File: config.mk
export PLATFORM = asap7
export DESIGN_NAME = dmem_responder
export DESIGN_NICKNAME = d
export VERILOG_FILES = /design/src/rtl/dmem_responder.sv
export SDC_FILE = /design/constraint.sdc
export NUM_CORES = 2
export LEC_CHECK = 0
export ABC_AREA = 1
export BUFFER_PORTS_ARGS = -buffer_cell BUFx2_ASAP7_75t_R
export CORE_MARGIN = 1
export CORE_UTILIZATION = 55
export CORNER = TC
export DETAILED_ROUTE_END_ITERATION = 8
export GPL_ROUTABILITY_DRIVEN = 0
export PLACE_DENSITY = 0.73
export SYNTH_ARGS = -nofsm -noshare
export SYNTH_HDL_FRONTEND = slang
export SYNTH_SLANG_ARGS = --single-unit
File: constraint.sdc
# times in ps, capacitances in fF
create_clock -name CLOCK -period 712 [get_ports CLOCK]
set_input_delay 35.6 -clock CLOCK [delete_from_list [all_inputs] [get_ports CLOCK]]
set_output_delay 35.6 -clock CLOCK [all_outputs]
set_load 1 [all_outputs]
File: src/rtl/dmem_responder.sv
// dmem_responder: fixed-latency single-port data memory slave.
// A request is latched in IDLE, waits LATENCY cycles in BUSY, and completes
// with a one-cycle READY pulse in RESP. Faulted accesses keep the same timing
// but leave storage untouched and report ERR with READY.
module dmem_responder #(
  parameter int DEPTH_WORDS = 64,
  parameter int LATENCY     = 2
) (
  input  logic        CLOCK,
  input  logic        RESET,
  input  logic [31:0] ADDR,
  input  logic [31:0] WDATA,
  input  logic        MEMWRITE,
  input  logic        MEMREAD,
  output logic [31:0] RDATA,
  output logic        READY,
  output logic        STALL,
  output logic        ERR
);

  localparam int          AW         = $clog2(DEPTH_WORDS);
  localparam logic [3:0]  LAT_INIT   = 4'(LATENCY);
  localparam logic [31:0] BYTE_LIMIT = 32'(4 * DEPTH_WORDS);

  typedef enum logic [1:0] {
    IDLE = 2'd0,
    BUSY = 2'd1,
    RESP = 2'd2
  } state_t;

  state_t          state;
  state_t          state_next;
  logic [3:0]      cnt;
  logic [AW-1:0]   idx_q;
  logic [31:0]     wdata_q;
  logic            is_write_q;
  logic            fault_q;
  logic            accept;
  logic            finish;
  logic            fault_in;
  logic [31:0]     mem [DEPTH_WORDS];

  // Next-state decode plus the accept/finish strobes used by the datapath.
  always_comb begin
    // NOTE: every output of this block gets a default first so no path
    // leaves a variable unassigned, which would infer a latch.
    state_next = state;
    accept     = 1'b0;
    finish     = 1'b0;
    fault_in   = (ADDR[1:0] != 2'b00) || (ADDR >= BYTE_LIMIT) ||
                 (MEMREAD && MEMWRITE);
    case (state)
      IDLE: begin
        if (MEMREAD || MEMWRITE) begin
          accept     = 1'b1;
          state_next = BUSY;
        end
      end
      BUSY: begin
        if (cnt == 4'd1) begin
          finish     = 1'b1;
          state_next = RESP;
        end
      end
      RESP:    state_next = IDLE;
      default: state_next = IDLE;
    endcase
  end

  // State register; reset wins in every state and aborts any access.
  always_ff @(posedge CLOCK) begin
    // NOTE: sequential state uses non-blocking assignments so every flop
    // samples pre-edge values regardless of statement order.
    if (RESET) state <= IDLE;
    else       state <= state_next;
  end

  // Request capture and wait counter; later inputs are ignored until IDLE.
  always_ff @(posedge CLOCK) begin
    if (RESET) begin
      cnt        <= 4'd0;
      idx_q      <= '0;
      wdata_q    <= 32'd0;
      is_write_q <= 1'b0;
      fault_q    <= 1'b0;
    end else if (accept) begin
      cnt        <= LAT_INIT;
      idx_q      <= ADDR[AW+1:2];
      wdata_q    <= WDATA;
      is_write_q <= MEMWRITE && !MEMREAD;
      fault_q    <= fault_in;
    end else if (state == BUSY) begin
      cnt <= cnt - 4'd1;
    end
  end

  // Registered response: READY/ERR pulse for the RESP cycle, RDATA holds.
  always_ff @(posedge CLOCK) begin
    if (RESET) begin
      READY <= 1'b0;
      ERR   <= 1'b0;
      RDATA <= 32'd0;
    end else begin
      READY <= finish;
      ERR   <= finish && fault_q;
      if (finish) begin
        if (fault_q)          RDATA <= 32'd0;
        else if (!is_write_q) RDATA <= mem[idx_q];
      end
    end
  end

  // Storage array; cleared on reset, written only by a valid store.
  always_ff @(posedge CLOCK) begin
    if (RESET) begin
      // NOTE: the array is reset element by element because cleared storage
      // is required behaviour; this rules out mapping it onto a block RAM.
      for (int i = 0; i < DEPTH_WORDS; i++) mem[i] <= 32'd0;
    end else if (finish && is_write_q && !fault_q) begin
      mem[idx_q] <= wdata_q;
    end
  end

  assign STALL = (state == BUSY);

endmodule

==> reports/results.tsv <==
stage	metric	value	unit
setup_path	ordered list of cells on the worst path	BUFx10, BUFx10, NAND2x1, AOI21x1, OAI21x1, AOI21x1, OAI21x1, AOI21x1, OAI21x1, AOI21x1	
logic_synthesis	flops & latches, synth	2134	
setup_path	Most common cell on crit path	AOI21x1	
grt	number of global-route vias before repair	84662	
setup_path	critical path required time	808	ps
power_and_ir_drop	VDD IR max	2.99	mV
power_and_ir_drop	NetSw	2.24	mW
setup_path	crit start category	flop	
drt	Post-route DRC	0	
min_path	hold wc startpoint	ADDR[5]	
power_and_ir_drop	power share of the combinational group	14.5	%
logic_synthesis	Seq/Total Area, Yosys	42.0	%
power_and_ir_drop	clock power share	40.3	%
min_path	hold depth	6	
clock_network	Clock Pin Slew Worst Setup and Hold Paths	17	ps
floorplan	chip width	53.9	um
layout	Final Core Density	55.5	%
floorplan	I/O Pins	103	
grt	total gr overflow	0	
drt	final WL	39.2	mm
power_and_ir_drop	post-route total power	8.11	mW
clock_network	clock root buffer	BUFx16f	
logic_synthesis	Avg Inst Size Synth	0.151	sq um
logic_synthesis	yosys warns	1	
job	Max-Cap Viols	0	
floorplan	die area	2910	sq um
grt	global-route wire length before repair	55.7	mm
drt	Antenna Nets Post-Route	0	
drt	Starting DRT DRC Count	1820	
drt	vias per std cell	9.68	
logic_synthesis	Mapped Area	1480	sq um
layout	Fillers	12616	
floorplan	core area	2690	sq um
floorplan	Rows	192	
power_and_ir_drop	internal power	5.87	mW
clock_network	clock sink count	2134	
layout	share of cells above drive strength 1	18.0	%
grt	Total GRT Usage	15.7	%
outcome	status	finished, violations left	
logic_synthesis	Syn Inst Count	9795	
setup_path	CP Max Fanout	95	
clock_network	Clk Latency, worst-skew pair	115	ps
setup_path	Setup CP Type	reg2reg	
clock_network	Num CTS Buffers	112	
min_path	Worst Hold Class	in2reg	
placement	IO Port Bufs	102	
clock_network	CTS tree	done	
sta	worst-margin pin slew	422	ps
setup_path	Data arrival, critical path	714	ps
clock_network	CTS Buffer Depth	3	
layout	Final nets	9404	
logic_synthesis	most common cell in the netlist	DFFHQNx1	
power_and_ir_drop	Static Leak	1290	nW
setup_path	cells on worst reg2reg path	10	
power_and_ir_drop	switching part of the total	27.6	%
layout	Area growth syn-to-layout	0.708	%
logic_synthesis	Post-Syn Nets	9863	
power_and_ir_drop	Reg power frac	45.2	%
sta	Slew HR	-31.8	%
logic_synthesis	Synth area leaders	DFFHQNx1 42%, OAI22x1 20%, AOI21x1 9.7%, OAI21x1 5.1%, BUFx2 3.7%	
sta	final number of hold-violating endpoints	0	
setup_path	Worst setup EP type	flop	
outcome	failing checks	slew limit	
sta	Setup Viol. Count Final	0	
drt	WL/cell	3.92	um
sta	final worst path period share	86.8	%
logic_synthesis	post-synthesis async set-or-reset flop share	0	%
floorplan	Initial Utilization	55.1	%
layout	diode count	0	
sta	Clock Skew	20.5	ps
drt	routed via count	96933	
drt	drt first pass iters	4	
logic_synthesis	area leader, netlist	DFFHQNx1	
sta	RSZ-0062 raised after global routing	no	
clock_network	number of H-tree levels	3	
floorplan	Die H	53.9	um
logic_synthesis	top cell type's share of synthesized area	42.0	%
sta	setup tns final	0	ps
logic_synthesis	top post-synthesis cells by count	2134 x DFFHQNx1, 2048 x OAI22x1, 1237 x AOI21x1	
placement	DP HPWL	23.8	mm
sta	Period minus WS final	618	ps
setup_path	slowest stage delay, CP	102	ps
logic_synthesis	Post-synth top flop	DFFHQNx1	
logic_synthesis	Netlist cell types	38	
sta	Max Clock Freq	1620	MHz
grt	largest net degree at the start of global routing	96	
power_and_ir_drop	Pwr Density	5430	nW/um^2
setup_path	critical path's slowest cell	DFFHQNx3	
sta	Final Max Slew Viols	132	
-- cells in the final DEF, fill, tap and decap left out, types with 9 or more instances in the layout --
cell,netlist,final
DFFHQNx1,2134,2096
OAI22x1,2048,2048
AOI21x1,1237,1237
OAI21x1,653,653
NAND2x1,622,622
INVx1,567,561
OR2x2,422,422
AO21x1,326,325
BUFx2,750,322
OA21x2,303,303
BUFx3,91,156
NOR2x1,155,155
NAND2x2,129,129
BUFx24,0,125
BUFx6f,13,54
DFFHQNx3,0,37
BUFx10,0,35
OA211x2,32,32
AND3x1,19,19
INVx3,1,17
AND2x2,14,14
BUFx4f,1,12
AND3x4,9,9
BUFx16f,0,9
-- layer usage --
layer	global-route usage, %	wire length (um)	vias up	part of all wire (%)
M1	-	-	33625	-
M2	36.7	13700	55829	35
M3	32.6	19500	6945	50
M4	4.86	5190	526	13
M5	2.23	853	8	2.2
M6	0	13	0	0.033
M7	0	0	-	0
-- through the flow --
stage | worst slack [ps] | hold WS [ps] | area (sq um) | std cells
global placement | 167 | 49.9 | 1410 | 9603
floorplan | 406 | 48.7 | 1480 | 9795
finish | 93.9 | 20.6 | 1490 | 10009
global route | 124 | 9.95 | 1490 | 10009
detailed placement | 162 | 50.5 | 1410 | 9603
CTS | 177 | 1.06 | 1490 | 10006
-- path summary, 6_finish.rpt --
check,endpoint,slack (ps)
setup reg to reg,RDATA[16]$_SDFFE_PP0P_,94
setup / recovery,RDATA[16]$_SDFFE_PP0P_,94
hold / removal,idx_q[3]$_SDFFE_PP0P_,21
hold reg to reg,mem[23][9]$_SDFFCE_PN0P_,50
-- cells by family after synthesis --
group | after synthesis | share of synthesized area, %
compound gates | 4602 | 39.3
xor+xnor | 1 | 0.0108
buf+inv | 1673 | 9.95
flops | 2134 | 42.0
simple gates | 1385 | 8.79
-- state kept, by name, summed over array words and instances, names as in the netlist, named ones only --
register	cells
ERR	1
fault_q	1
idx_q	6
RDATA	32
cnt	4
wdata_q	32
mem	2048
is_write_q	1
state	2
READY	1
-- power groups by stage --
stage                     combinational [mW]  sequential [mW]  clock, mW
after CTS                               1.15             3.67       3.26
final                                   1.17             3.67       3.27
after floorplan                         1.09             3.69          0
after global routing                    1.20             3.66       3.36
after detailed placement                1.13             3.79          0
after global placement                  1.12             3.79          0
-- cell type report --
| cell class | instances | area [sq um] | area share, % |
|---|---|---|---|
| Tap cell | 578 | 16.9 | 1.13 |
| Multi-Input combinational cell | 5988 | 713 | 47.8 |
| Timing Repair Buffer | 528 | 48.3 | 3.23 |
| Inverter | 572 | 25.5 | 1.71 |
| Clock buffer | 185 | 62.8 | 4.21 |
| Sequential cell | 2134 | 623 | 41.7 |
| Clock inverter | 24 | 3.43 | 0.229 |
-- worst max-delay path, delay by kind of cell (launching register included) --
family                 cells  cell delay (ps)
AO/OA/AOI/OAI              7              175
buffers and inverters      2              115
flip-flops                 1              102
AND/OR/NAND/NOR            1               64
-- what timing repair did --
action                    4_1_cts  5_1_grt
setup buffers                   0        0
hold buffers                  194        0
hold endpoints to repair       48        0
gates resized for setup         0        0
Note: power is estimated with default switching activity, not from simulation.
